`src/rtl/ltc2333_read.sv`:
```
// LTC2333 read controller: starts a conversion, waits for it to finish (timer or BUSY),
// clocks 24 bits in MSB first on scki and holds the word until a valid/ready handshake.
module ltc2333_read #(
  parameter int unsigned BUSY_SIGNAL  = 0,
  parameter int unsigned BUSY_TIME    = 550,
  parameter int unsigned CLOCK_PERIOD = 20,
  parameter int unsigned SCK_HALF     = 1
) (
  input  logic        clk,
  input  logic        aresetn,
  input  logic        enable,
  input  logic        busy,
  input  logic        sdo,
  output logic        cnv,
  output logic        scki,
  output logic [23:0] data_out,
  output logic        data_valid,
  input  logic        data_ready
);

  localparam int unsigned WORD_W       = 24;
  localparam int unsigned CONV_CYC_RAW = (BUSY_TIME + CLOCK_PERIOD - 1) / CLOCK_PERIOD;
  localparam int unsigned CONV_CYC     = (CONV_CYC_RAW == 0) ? 1 : CONV_CYC_RAW;
  localparam int unsigned TIMEOUT_CYC  = 2 * CONV_CYC;
  localparam int unsigned WCNT_W       = $clog2(TIMEOUT_CYC + 1);
  localparam int unsigned CNV_CYC      = 2;
  localparam int unsigned BIT_W        = 5;
  localparam int unsigned HALF_W       = 8;

  localparam logic [WCNT_W-1:0] CNV_LAST     = WCNT_W'(CNV_CYC - 1);
  localparam logic [WCNT_W-1:0] CONV_LAST    = WCNT_W'(CONV_CYC - 1);
  localparam logic [WCNT_W-1:0] TIMEOUT_LAST = WCNT_W'(TIMEOUT_CYC - 1);
  localparam logic [HALF_W-1:0] HALF_LAST    = HALF_W'(SCK_HALF - 1);
  localparam logic [BIT_W-1:0]  BIT_LAST     = BIT_W'(WORD_W - 1);

  localparam logic [2:0] S_IDLE  = 3'd0;
  localparam logic [2:0] S_CNV   = 3'd1;
  localparam logic [2:0] S_WAIT  = 3'd2;
  localparam logic [2:0] S_SHIFT = 3'd3;
  localparam logic [2:0] S_HOLD  = 3'd4;

  logic [2:0]        state_q,    state_d;
  logic              cnv_q,      cnv_d;
  logic              scki_q,     scki_d;
  logic [WORD_W-1:0] data_q,     data_d;
  logic              valid_q,    valid_d;
  logic [WORD_W-1:0] shreg_q,    shreg_d;
  logic [BIT_W-1:0]  bit_cnt_q,  bit_cnt_d;
  logic [HALF_W-1:0] half_cnt_q, half_cnt_d;
  logic [WCNT_W-1:0] wait_cnt_q, wait_cnt_d;
  logic              seen_q,     seen_d;
  logic              busy_s1_q,  busy_s2_q;
  logic              wait_done;

  // State and datapath registers; reset also kills scki mid-word
  always_ff @(posedge clk or negedge aresetn) begin
    if (!aresetn) begin
      state_q    <= S_IDLE;
      cnv_q      <= 1'b0;
      scki_q     <= 1'b0;
      data_q     <= '0;
      valid_q    <= 1'b0;
      shreg_q    <= '0;
      bit_cnt_q  <= '0;
      half_cnt_q <= '0;
      wait_cnt_q <= '0;
      seen_q     <= 1'b0;
      busy_s1_q  <= 1'b0;
      busy_s2_q  <= 1'b0;
    end else begin
      state_q    <= state_d;
      cnv_q      <= cnv_d;
      scki_q     <= scki_d;
      data_q     <= data_d;
      valid_q    <= valid_d;
      shreg_q    <= shreg_d;
      bit_cnt_q  <= bit_cnt_d;
      half_cnt_q <= half_cnt_d;
      wait_cnt_q <= wait_cnt_d;
      seen_q     <= seen_d;
      busy_s1_q  <= busy;
      busy_s2_q  <= busy_s1_q;
    end
  end

  // Next-state and output logic
  always_comb begin
    state_d    = state_q;
    cnv_d      = cnv_q;
    scki_d     = scki_q;
    data_d     = data_q;
    valid_d    = valid_q;
    shreg_d    = shreg_q;
    bit_cnt_d  = bit_cnt_q;
    half_cnt_d = half_cnt_q;
    wait_cnt_d = wait_cnt_q;
    seen_d     = seen_q;
    wait_done  = 1'b0;

    case (state_q)
      S_IDLE: begin
        cnv_d  = 1'b0;
        scki_d = 1'b0;
        if (enable && !valid_q) begin
          state_d    = S_CNV;
          cnv_d      = 1'b1;
          wait_cnt_d = '0;
        end
      end

      S_CNV: begin
        if (wait_cnt_q == CNV_LAST) begin
          state_d    = S_WAIT;
          cnv_d      = 1'b0;
          wait_cnt_d = '0;
          seen_d     = 1'b0;
        end else begin
          wait_cnt_d = wait_cnt_q + WCNT_W'(1);
        end
      end

      S_WAIT: begin
        wait_cnt_d = wait_cnt_q + WCNT_W'(1);
        if (BUSY_SIGNAL != 0) begin
          // The timeout also covers a BUSY line that rises but never falls
          if (busy_s2_q) seen_d = 1'b1;
          wait_done = (seen_q && !busy_s2_q) || (wait_cnt_q == TIMEOUT_LAST);
        end else begin
          wait_done = (wait_cnt_q == CONV_LAST);
        end
        if (wait_done) begin
          state_d    = S_SHIFT;
          wait_cnt_d = '0;
          half_cnt_d = '0;
          bit_cnt_d  = '0;
          scki_d     = 1'b0;
        end
      end

      S_SHIFT: begin
        if (half_cnt_q == HALF_LAST) begin
          half_cnt_d = '0;
          if (!scki_q) begin
            scki_d  = 1'b1;
            shreg_d = {shreg_q[WORD_W-2:0], sdo};
          end else begin
            scki_d = 1'b0;
            if (bit_cnt_q == BIT_LAST) begin
              bit_cnt_d = '0;
              data_d    = shreg_q;
              valid_d   = 1'b1;
              state_d   = S_HOLD;
            end else begin
              bit_cnt_d = bit_cnt_q + BIT_W'(1);
            end
          end
        end else begin
          half_cnt_d = half_cnt_q + HALF_W'(1);
        end
      end

      S_HOLD: begin
        if (valid_q && data_ready) begin
          valid_d = 1'b0;
          if (enable) begin
            state_d    = S_CNV;
            cnv_d      = 1'b1;
            wait_cnt_d = '0;
          end else begin
            state_d = S_IDLE;
          end
        end
      end

      default: state_d = S_IDLE;
    endcase
  end

  assign cnv        = cnv_q;
  assign scki       = scki_q;
  assign data_out   = data_q;
  assign data_valid = valid_q;

endmodule

```
`config.mk`:
```
export PLATFORM = ihp-sg13g2
export DESIGN_NAME = ltc2333_read
export DESIGN_NICKNAME = d
export VERILOG_FILES = /design/src/rtl/ltc2333_read.sv
export SDC_FILE = /design/constraint.sdc
export NUM_CORES = 1
export LEC_CHECK = 0
export BUFFER_PORTS_ARGS = -buffer_cell sg13g2_buf_2
export CORE_MARGIN = 17
export CORE_UTILIZATION = 56
export CTS_BUF_LIST = sg13g2_buf_16
export DETAILED_ROUTE_END_ITERATION = 7
export PLACE_DENSITY_LB_ADDON = 0.05
export RECOVER_POWER = 25
export SLEW_MARGIN = 5
export SYNTH_ARGS = -nofsm -noshare
export SYNTH_HDL_FRONTEND = slang
export SYNTH_SLANG_ARGS = --single-unit
export TNS_END_PERCENT = 1
```
`constraint.sdc`:
```
create_clock -name clk -period 1.3 [get_ports clk]
set_input_delay 0.325 -clock clk [delete_from_list [all_inputs] [get_ports clk]]
set_output_delay 0.325 -clock clk [all_outputs]
set_load 0.01 [all_outputs]
```
# [Word level (Yosys, flattened, before mapping)]
# Index checks and enable logic that the tools add are counted.
[word_totals] reg_bits=73 in_bits=6 output_inout_bits=27 wordCells=84
[op_classes] n_addsub=3 eq_ne=15 mux=37 n_bitwise=1 reduce_logical=19
[ops] cell="$mux W6" count=5
[ops] cell="$pmux W6 S4" count=1
[ops] cell="$mux W3" count=7
[ops] cell="$mux W5" count=4
[ops] cell="$mux W8" count=2
[ops] cell="$ne A2 B2 Y1 const B" count=8
[ops] cell="$pmux W8 S2" count=1
[ops] cell="$reduce_and A4 Y1" count=4
[ops] cell="$pmux W3 S5" count=1
[ops] cell="$mux W1" count=12
[ops] cell="$pmux W5 S2" count=1
[ops] cell="$add A8 B1 Y8 const B" count=1
[ops] cell="$logic_not A8 Y1" count=1
[ops] cell="$reduce_and A7 Y1" count=1
[ops] cell="$add A6 B1 Y6 const B" count=1
[ops] cell="$eq A3 B2 Y1 const B" count=2
[ops] cell="$eq A6 B1 Y1 const B" count=1
[ops] cell="$eq A6 B5 Y1 const B" count=1
[ops] cell="$pmux W1 S3" count=2
[ops] cell="$reduce_and A3 Y1" count=2
[ops] cell="$reduce_bool A3 Y1" count=2
[ops] cell="$add A5 B1 Y5 const B" count=1
[ops] cell="$eq A5 B5 Y1 const B" count=1
[ops] cell="$reduce_and A5 Y1" count=1
[ops] cell="10 further kinds" count=12

# [Depth between registers and ports, before layout]
# Gate-level depths: netlist of run 1.
[depth] word_depth=5 ltp_mapped=7 ltp_nobuf=5

# [Least setup slack after synthesis of run 1]
# OpenSTA, ideal clock, no wires.
[synth_timing] path_kind="register to register" start="reg half_cnt_q[2]" end="reg shreg_q[10]" setup_time_ns=0.122 t_arrival_ns=1.016 required_time_ns=1.178 path_slack_ns=0.163 path_stages_with_launch=7 path_buffers=2 synth_period_minus_slack_ns=1.137 cell_sequence="dfrbpq_1 -> nor4_2 -> and4_1 -> nor2b_2 -> buf_8 -> buf_16 -> mux2_1"
[synth_via] elab_chain_cells=2
[synth_rtl] item="start, declared" line="49" rtl="logic [HALF_W-1:0] half_cnt_q, half_cnt_d;"
[synth_rtl] item="start signal, assigned" line="78" rtl="half_cnt_q <= half_cnt_d;"
[synth_rtl] item="$logic_not A8 Y1" line="141" rtl="if (half_cnt_q == HALF_LAST) begin"
[synth_rtl] item="$reduce_and A3 Y1 (no line)"
[synth_rtl] item="end signal, assigned" line="76" rtl="shreg_q <= shreg_d;"
[synth_rtl] item="end, declared" line="47" rtl="logic [WORD_W-1:0] shreg_q, shreg_d;"
# Every way passes these cells.
# A chain may end at the register's enable or synchronous reset.

# [Final worst setup path of run 1]
[layout_timing] start="reg half_cnt_q[2]" end="reg shreg_q[13]"
# The elaborated chain is that of the path after synthesis.

==> results of run 1 <==
cell families (layout without fill, tap and decap cells):
logic type	after synthesis	count (layout)	share of synthesized area, %
simple gates	79	79	12.5
flops	73	73	58.9
mux	48	48	14.3
compound gates	43	43	7.44
buf+inv	26	114	5.38
xor+xnor	6	6	1.43
critical path, cell delays in order, from the launching register on:
cell,delay (ps)
dfrbpq_2,180
nor4_2,190
and4_1,210
nor2b_2,150
buf_1,170
mux2_1,190
Yosys cell counts (2+ instances only):
library cell | number | share of area (%)
a21o_1 | 10 | 2.1
a21oi_1 | 8 | 1.2
a221oi_1 | 3 | 0.72
a22oi_1 | 5 | 0.89
and4_1 | 3 | 0.72
buf_1 | 2 | 0.24
buf_16 | 2 | 1.5
buf_2 | 3 | 0.45
buf_4 | 2 | 0.48
buf_8 | 4 | 1.6
dfrbpq_1 | 73 | 59
inv_1 | 13 | 1.2
mux2_1 | 48 | 14
nand2_1 | 20 | 2.4
nand2b_1 | 2 | 0.30
nand3_1 | 9 | 1.3
nand4_1 | 4 | 0.72
nor2_1 | 14 | 1.7
nor2b_1 | 3 | 0.45
nor2b_2 | 2 | 0.42
nor3_1 | 6 | 0.90
nor4_1 | 6 | 1.1
nor4_2 | 3 | 1.1
o21ai_1 | 17 | 2.5
or3_1 | 3 | 0.63
xnor2_1 | 6 | 1.4
layout make-up:
class,count,area (um2)
Clock buffer,17,771
Fill cell,483,3210
Timing Repair Buffer,77,717
Sequential cell,73,3580
Multi-Input combinational cell,176,2190
Clock inverter,7,38.1
Inverter,13,70.8
metrics by stage:
step	instance area, um2	util (%)	setup WS, ps
6_report	7370	69.6	86.4
5_1_grt	7370	69.6	-49.7
4_1_cts	7310	69.1	8.71
3_5_place_dp	6490	61.4	4.33
3_3_place_gp	6490	61.4	9.98
2_1_floorplan	6070	-	163
cell usage in the layout (no fill, tap or decap), drive strengths merged, types with 4 or more instances in the layout:
cell type and instances:
o21ai 17, a21oi 8, a22oi 5, nand2 20
nand3 9, nand4 4, nor3 7, dfrbpq 73
nor4 9, a21o 10, mux2 48, nor2b 5
inv 20, buf 94, xnor2 6, nor2 14
state kept, by name, summed over array words and instances (netlist names):
| signal | count |
|---|---|
| cnv | 1 |
| scki | 1 |
| wait_cnt_q | 6 |
| shreg_q | 24 |
| bit_cnt_q | 5 |
| data_valid | 1 |
| state_q | 3 |
| data_out | 24 |
| half_cnt_q | 8 |
path summary, 6_finish.rpt:
path	startpoint	end	slack, ps	cells past startpoint
min in group asynchronous	aresetn	shreg_q[0]$_DFFE_PN0P_	510	2
max	half_cnt_q[2]$_DFFE_PN0P_	shreg_q[13]$_DFFE_PN0P_	90	5
min reg2reg	data_out[17]$_DFFE_PN0P_	data_out[17]$_DFFE_PN0P_	310	1
max in group asynchronous	aresetn	bit_cnt_q[1]$_DFFE_PN0P_	360	3
min	data_ready	data_valid$_DFFE_PN0P_	300	2
max reg2reg	half_cnt_q[2]$_DFFE_PN0P_	shreg_q[13]$_DFFE_PN0P_	90	5
power by group:
part / total, mW / switching (mW) / internal [mW]
Combinational: 0.0437 / 0.0338 / 0.00987
Clock: 2.64 / 0.742 / 1.90
Sequential: 3.03 / 0 / 3.03
Total: 5.71 / 0.776 / 4.94
layer usage:
metal   vias to the layer above  global-route usage (%)
Metal1                     1210                       -
Metal3                       25                    9.99
Metal4                        0                  0.0244
Metal2                      961                    18.0
Metal5                        -                       0
repair_timing:
item / in CTS / in global routing
setup endpoints to repair: 6 / 41
setup buffers: 1 / 1
gates cloned: 0 / 0
gates resized for setup: 0 / 12
pin swaps: 1 / 2
==> impl_metrics.py, run 1 <==
metrics = {
    "run_status": {
        "status": "finished with violations",
        "violations": "fanout limit",
    },
    "power": {
        "leakage_nw": 256,
        "power_density_mw_per_mm2": 775,
        "ir_worst_vdd_uv": 10300,
        "report.power.total_mw": 5.71,
    },
    "sta": {
        "drv_fanout": 1,
        "worstMarginPinSlew_ps": 325,
        "finalCriticalPeriod_ps": 1210,
        "setup_tns_ps": 0,
        "timing.final.hold_violations": 0,
        "fin_skew_ps": 13.1,
        "drv_slew": 0,
        "whs_ps": 296,
        "grt_setup_unrepaired": "true",
        "slew-limit-headroom_pct": 87.0,
        "setup_violations": 0,
        "fin_crit_sh_pct": 93.4,
        "fmax_mhz": 824,
    },
    "clock_tree": {
        "insertion_delay_ps": 220,
        "root_buffer": "buf_16",
        "clock_sinks": 73,
        "clk_transition_reported_paths_ps": 20,
        "cts_made_buffers": 17,
        "cts_max_path_buffers": 2,
        "cts_tree": "built",
        "cts_hold_buf": 0,
        "cts.htree.levels": 4,
    },
    "setup_path": {
        "crit_arrival_ps": 1310,
        "critPathCaptureType": "flip-flop",
        "critPathMaxFanout": 5,
        "path_class": "flip-flop to flip-flop",
        "cp-start-kind": "flip-flop",
        "cp_data_required_time_ps": 1400,
    },
    "yosys": {
        "netlist_area_mm2": 0.00607,
        "ys_seq_area_share_pct": 58.9,
        "synthFlopType": "dfrbpq_1",
        "syn_area_per_cell_um2": 22.1,
        "ys_warn_count": 1,
        "synth_fp_nets": 281,
        "synthCells": 275,
        "synth_seq_cells": 73,
        "synth_cell_types": 30,
    },
    "drt": {
        "top_layer_used": "Metal4",
        "wl_per_cell_um": 23.8,
        "viasPerCell": 6.05,
        "drc": 0,
        "dr.pass1.iters": 4,
        "drt_iter0_drc": 112,
        "dr_wl_metal4_um": 80,
        "routed_wl_mm": 8.62,
        "metal3_length_mm": 3.66,
        "vias": 2196,
        "wl_metal2_mm": 4.89,
        "final_antenna_net_count": 0,
    },
    "cells_and_area": {
        "drive_above_1_share_pct": 20.1,
        "fin_nets": 364,
        "area_delta_synth_final_pct": 21.4,
        "num_antenna_cells": 0,
        "stdcell_count": 363,
    },
    "floorplan": {
        "tap_cells": 0,
        "die_h_um": 138,
        "num_io_pins": 33,
        "core_mm2": 0.0106,
        "die_area_mm2": 0.0191,
        "fp-row-count": 27,
        "die_w_um": 138,
        "initial_core_util_pct": 57.4,
    },
    "placed_design": {
        "place.gp.congestion": 0.461,
        "place_inst": 337,
        "dpl.hpwl_mm": 6.51,
        "io_buffers": 31,
    },
    "global_route": {
        "overflow": 0,
        "grt_pass1_vias": 2425,
        "track_usage_pct": 6.74,
        "grt_max_degree": 17,
        "antenna_found_initial": 0,
        "grt_pass1_wl_mm": 14.5,
    },
    "worst_hold_path": {
        "hold_path.class": "input port to flip-flop",
    },
    "job": {
        "drv_cap": 0,
    },
}
Note: power is estimated with default switching activity, not from simulation.
==> inputs of run 2 (changes only) <==
--- a/config.mk
+++ b/config.mk
@@ -5,6 +5,7 @@
 export SDC_FILE = /design/constraint.sdc
 export NUM_CORES = 1
 export LEC_CHECK = 0
+export ABC_AREA = 1
 export BUFFER_PORTS_ARGS = -buffer_cell sg13g2_buf_2
 export CORE_MARGIN = 17
 export CORE_UTILIZATION = 56
==> impl_metrics.py, run 2 <==
metrics = {
    "power": {
        "leakage_nw": 234,
        "ir_worst_vdd_uv": 9360,
        "report.power.total_mw": 5.98,
        "power_density_mw_per_mm2": 823,
    },
    "setup_path": {
        "crit_path_frequent_cell": "nor2_2",
        "path_cells": "nor2_2 > nand2_2 > nor2_2 > nand2_1 > buf_1 > buf_2 > o21ai_1",
        "rr_startpoint": "state_q[2]$_DFFE_PN0P_",
        "critPathMaxFanout": 8,
        "critPathTopFamily": "simple AND/OR/NAND/NOR gates",
        "crit_cells": 7,
        "crit_arrival_ps": 1270,
        "worst-path-buf-inv": 2,
        "critPathCaptureType": "flip-flop",
        "path_class": "flip-flop to flip-flop",
        "max_stage_delay_ps": 230,
        "crit_start": "state_q[2]$_DFFE_PN0P_",
        "rrSetupSlack_ps": 100,
        "slowest_stage": "dfrbpq_1",
        "worstRegToRegCells": 7,
        "cp-endpoint": "shreg_q[12]$_DFFE_PN0P_",
        "r2r-end": "shreg_q[12]$_DFFE_PN0P_",
        "cp_data_required_time_ps": 1370,
        "cp-start-kind": "flip-flop",
    },
    "sta": {
        "fin_crit_sh_pct": 92.1,
        "finalCriticalPeriod_ps": 1200,
        "slew-limit-headroom_pct": 91.1,
        "drv_slew": 0,
        "setup_violations": 0,
        "drv_fanout": 1,
        "fmax_mhz": 836,
        "fin_skew_ps": 4.95,
        "timing.final.hold_violations": 0,
        "whs_ps": 286,
        "worstMarginPinSlew_ps": 222,
    },
    "run_status": {
        "violations": "fanout limit",
        "status": "finished with violations",
    },
    "drt": {
        "dr.pass1.iters": 4,
        "drt_iter0_drc": 89,
        "viasPerCell": 5.59,
        "drc": 0,
        "dr_wl_metal4_um": 177,
        "vias": 2540,
        "wl_metal2_mm": 4.70,
        "routed_wl_mm": 8.96,
        "wl_per_cell_um": 19.7,
        "metal3_length_mm": 4.08,
        "final_antenna_net_count": 0,
    },
    "yosys": {
        "synth_compound_area_share_pct": 11.3,
        "synth_seq_cells": 73,
        "synthMuxAreaShare_pct": 0.302,
        "ys_seq_area_share_pct": 59.5,
        "ys_warn_count": 1,
        "synth_fp_nets": 377,
        "synth_most_common_cell": "nand2_1",
        "synth_common_cells": "nand2_1 (89), dfrbpq_1 (73), o21ai_1 (65), inv_1 (50), nor2_1 (24)",
        "synthCells": 371,
        "synthSimpleGateAreaFrac_pct": 20.7,
        "synthFlopType": "dfrbpq_1",
        "synth_top_area_share_pct": 59.5,
        "syn_area_per_cell_um2": 16.2,
        "synth_xor_area_share_pct": 1.21,
        "synth.area.top_cells": "dfrbpq_1 (59%), nand2_1 (11%), o21ai_1 (9.8%), inv_1 (4.5%), nor2_1 (2.9%)",
        "synth_area_leader_cell": "dfrbpq_1",
        "synth_cell_types": 26,
        "netlist_area_mm2": 0.00601,
        "synth_comb_area_leader": "simple AND/OR/NAND/NOR gates",
    },
    "global_route": {
        "antenna_found_initial": 0,
        "grt_pass1_vias": 2679,
        "grt_max_degree": 17,
        "overflow": 0,
        "grt_pass1_wl_mm": 15.0,
        "track_usage_pct": 6.82,
    },
    "cells_and_area": {
        "postLayoutCellArea_mm2": 0.00727,
        "fin_nets": 455,
        "mostFrequentLayoutCell": "nand2_1",
        "final_cell_mix": "nand2_1 (89), dfrbpq_1 (73), o21ai_1 (65)",
        "stdcell_count": 454,
        "drive_above_1_share_pct": 16.5,
        "num_antenna_cells": 0,
        "area_delta_synth_final_pct": 20.9,
        "regArea_mm2": 0.00358,
        "post-route-util_pct": 71.7,
        "multiInputGateArea_mm2": 0.00202,
        "nFillCells": 469,
    },
    "clock_tree": {
        "insertion_delay_ps": 210,
        "cts_made_buffers": 17,
        "clock_sinks": 73,
        "root_buffer": "buf_16",
        "clk_transition_reported_paths_ps": 20,
        "cts_max_path_buffers": 2,
        "cts_tree": "built",
        "cts.htree.levels": 4,
    },
    "job": {
        "drv_cap": 0,
    },
    "placed_design": {
        "place.gp.congestion": 0.472,
        "dpl.hpwl_mm": 6.67,
        "io_buffers": 31,
        "place_inst": 430,
        "placed_area_mm2": 0.00647,
    },
    "floorplan": {
        "fp-row-count": 26,
        "initial_core_util_pct": 59.3,
        "die_area_mm2": 0.0189,
        "core_mm2": 0.0101,
        "die_w_um": 138,
        "num_io_pins": 33,
        "die_h_um": 138,
        "tap_cells": 0,
    },
    "worst_hold_path": {
        "hold_path.class": "flip-flop to flip-flop",
    },
}
-- run 2: cell count changes in the layout (fill, tap and decap cells not counted), sizes merged, moves of 4 or more --
cell	delta
a22oi	-4
buf	-7
inv	+39
nor4	-9
a21o	-10
nand2	+76
mux2	-47
o21ai	+48
nor2	+18
-- run 2: per-stage QoR --
step / setup TNS (ps) / setup slack, ps
after global routing: -1.87 / -1.87
after detailed placement: 0 / 120
after CTS: 0 / 99.5
after floorplan: 0 / 279
final: 0 / 103
after global placement: 0 / 147
-- run 2: repair_timing --
item,CTS,global route
gates resized for setup,0,2
setup buffers,0,0
setup endpoints to repair,0,7
hold buffers,0,0
-- run 2: worst min path at each step --
stage / start / depth (start not counted) / endpoint
6_report: data_out[7]$_DFFE_PN0P_ / 2 / data_out[7]$_DFFE_PN0P_
5_1_grt: data_out[15]$_DFFE_PN0P_ / 2 / data_out[15]$_DFFE_PN0P_
4_1_cts: data_out[11]$_DFFE_PN0P_ / 2 / data_out[11]$_DFFE_PN0P_
3_5_place_dp: shreg_q[6]$_DFFE_PN0P_ / 2 / shreg_q[6]$_DFFE_PN0P_
3_3_place_gp: data_out[9]$_DFFE_PN0P_ / 2 / data_out[9]$_DFFE_PN0P_
2_1_floorplan: shreg_q[1]$_DFFE_PN0P_ / 2 / shreg_q[1]$_DFFE_PN0P_
-- run 2: cells by family after synthesis --
family                    after synthesis
buffers and inverters                  63
AOI/OAI and AO/OA                      75
muxes                                   1
DFF                                    73
xor gates and xnor gates                5
and+or+nand+nor                       154
-- run 2: tightest hold or removal path, stage by stage, from the launching register on --
cell and delay, ps:
dfrbpq_1 170, nand2_1 40, o21ai_1 40
-- run 2: area by class of cell --
type | count | share of cell area, %
clock buffers | 17 | 10.6
clock inverters | 7 | 0.524
inverters | 52 | 3.99
multi-input cells | 235 | 27.8
flip-flops and latches | 73 | 49.2
repair buffers | 70 | 7.89
-- run 2: routing by layer --
layer / track usage, % / vias up / part of all wire (%)
Metal5: 0 / - / 0
Metal3: 11.0 / 27 / 46
Metal2: 16.7 / 1116 / 52
Metal4: 0.269 / 0 / 2.0
Metal1: - / 1397 / -
-- run 2: where the power goes --
group | internal (mW) | switching (mW)
clock network | 1.90 | 0.736
logic | 0.0893 | 0.149
registers | 3.08 | 0.0336
total | 5.07 | 0.919
==> inputs of run 3 (changes only) <==
--- a/config.mk
+++ b/config.mk
@@ -9,7 +9,7 @@
 export BUFFER_PORTS_ARGS = -buffer_cell sg13g2_buf_2
 export CORE_MARGIN = 17
 export CORE_UTILIZATION = 56
-export CTS_BUF_LIST = sg13g2_buf_16
+export CTS_BUF_LIST = sg13g2_buf_2 sg13g2_buf_4 sg13g2_buf_8
 export DETAILED_ROUTE_END_ITERATION = 7
 export PLACE_DENSITY_LB_ADDON = 0.05
 export RECOVER_POWER = 25
==> impl_metrics.py, run 3 (same netlist as run 2, synthesis figures left out) <==
metrics = {
    "run_status": {
        "status": "finished with violations",
        "violations": "fanout limit",
    },
    "setup_path": {
        "path_class": "flip-flop to flip-flop",
        "cp_data_required_time_ps": 1500,
        "critPathMaxFanout": 7,
        "worstRegToRegCells": 7,
        "crit_arrival_ps": 1380,
        "cp-start-kind": "flip-flop",
        "critPathCaptureType": "flip-flop",
    },
    "sta": {
        "setup_violations": 0,
        "whs_ps": 179,
        "slew-limit-headroom_pct": 90.8,
        "worstMarginPinSlew_ps": 230,
        "setup_tns_ps": 0,
        "fmax_mhz": 842,
        "fin_crit_sh_pct": 91.4,
        "setup_slack_ps": 112,
        "drv_fanout": 1,
        "fin_skew_ps": 3.48,
        "finalCriticalPeriod_ps": 1190,
        "grt_setup_unrepaired": "false",
        "drv_slew": 0,
        "timing.final.hold_violations": 0,
    },
    "power": {
        "ir_worst_vdd_uv": 15400,
        "leakage_nw": 246,
        "power_density_mw_per_mm2": 705,
        "report.power.total_mw": 4.86,
    },
    "floorplan": {
        "die_w_um": 138,
        "fp-row-count": 26,
        "core_mm2": 0.0101,
        "tap_cells": 0,
        "initial_core_util_pct": 59.3,
        "num_io_pins": 33,
        "die_h_um": 138,
        "die_area_mm2": 0.0189,
    },
    "drt": {
        "wl_per_cell_um": 19.1,
        "top_layer_used": "Metal4",
        "drc": 0,
        "dr_wl_metal4_um": 158,
        "dr.pass1.iters": 4,
        "wl_metal2_mm": 4.46,
        "drt_iter0_drc": 111,
        "vias": 2511,
        "routed_wl_mm": 8.66,
        "viasPerCell": 5.53,
        "metal3_length_mm": 4.05,
        "final_antenna_net_count": 0,
    },
    "clock_tree": {
        "postCtsSetupBuffers": 0,
        "post_cts_resized": 0,
        "cts_made_buffers": 17,
        "clock_sinks": 73,
        "root_buffer": "buf_4",
        "insertion_delay_ps": 330,
        "clk_transition_reported_paths_ps": 30,
        "cts.htree.levels": 4,
        "cts_max_path_buffers": 2,
        "cts_tree": "built",
        "cts_hold_buf": 0,
    },
    "cells_and_area": {
        "num_antenna_cells": 0,
        "drive_above_1_share_pct": 17.0,
        "nFillCells": 494,
        "mostFrequentLayoutCell": "nand2_1",
        "area_delta_synth_final_pct": 14.7,
        "fin_nets": 455,
        "final_cell_mix": "nand2_1 (89), dfrbpq_1 (73), o21ai_1 (65)",
    },
    "global_route": {
        "grt_pass1_vias": 2643,
        "grt_max_degree": 17,
        "overflow": 0,
        "track_usage_pct": 6.65,
        "grt_pass1_wl_mm": 14.6,
        "antenna_found_initial": 0,
    },
    "job": {
        "drv_cap": 0,
    },
    "placed_design": {
        "place_ws_ps": 120,
        "place.gp.congestion": 0.472,
        "io_buffers": 31,
        "dpl.hpwl_mm": 6.67,
    },
    "worst_hold_path": {
        "hold_path.class": "input port to flip-flop",
        "hold_depth": 3,
    },
}
==> run 3: cell count changes in the layout (fill, tap and decap cells not counted) <==
cell,change
buf_2,+1
inv_1,-1
inv_2,+1
buf_16,-17
buf_8,+16
buf_4,+1
buf_1,-1
==> run 3: metrics by stage <==
stage / instance area [um2] / utilization, % / instances
after floorplan: 6010 / - / 371
after global placement: 6470 / 63.8 / 430
after detailed placement: 6470 / 63.8 / 430
after CTS: 6900 / 68.0 / 454
after global routing: 6890 / 68.0 / 454
final: 6890 / 68.0 / 454
==> run 3: worst paths after layout <==
path / startpoint / to / slack, ps
worst max register to register: state_q[2]$_DFFE_PN0P_ / shreg_q[7]$_DFFE_PN0P_ / 110
worst min register to register: data_out[7]$_DFFE_PN0P_ / data_out[7]$_DFFE_PN0P_ / 290
worst min-delay path: sdo / shreg_q[0]$_DFFE_PN0P_ / 180
min in group asynchronous: aresetn / data_out[0]$_DFFE_PN0P_ / 270
max in group asynchronous: aresetn / wait_cnt_q[3]$_DFFE_PN0P_ / 550
worst max-delay path: state_q[2]$_DFFE_PN0P_ / shreg_q[7]$_DFFE_PN0P_ / 110
==> run 3: cell type report <==
class / count / area, um2 / share of cell area, %
sequential: 73 / 3580 / 51.9
multi-input combinational: 235 / 2020 / 29.3
clock inverter: 7 / 38.1 / 0.553
clock buffer: 17 / 392 / 5.68
inverter: 52 / 292 / 4.24
timing repair buffer: 70 / 575 / 8.34
==> run 3: report_power, final <==
group	switching (mW)	internal, mW
Combinational	0.149	0.0896
Clock	0.577	0.941
Sequential	0.0328	3.07
Total	0.758	4.10
==> run 3: routing by layer <==
layer,GRT usage (%),vias to the layer above
Metal5,0,-
Metal1,-,1397
Metal2,16.0,1088
Metal4,0.122,0
Metal3,11.0,26
==> run 3: worst max-delay path: stages, from the launching register on <==
cell      delay (ps)
dfrbpq_1         240
nor2_2           100
nand2_2          110
nor2_2           120
nand2_1          110
buf_1            130
buf_1            150
o21ai_1          110
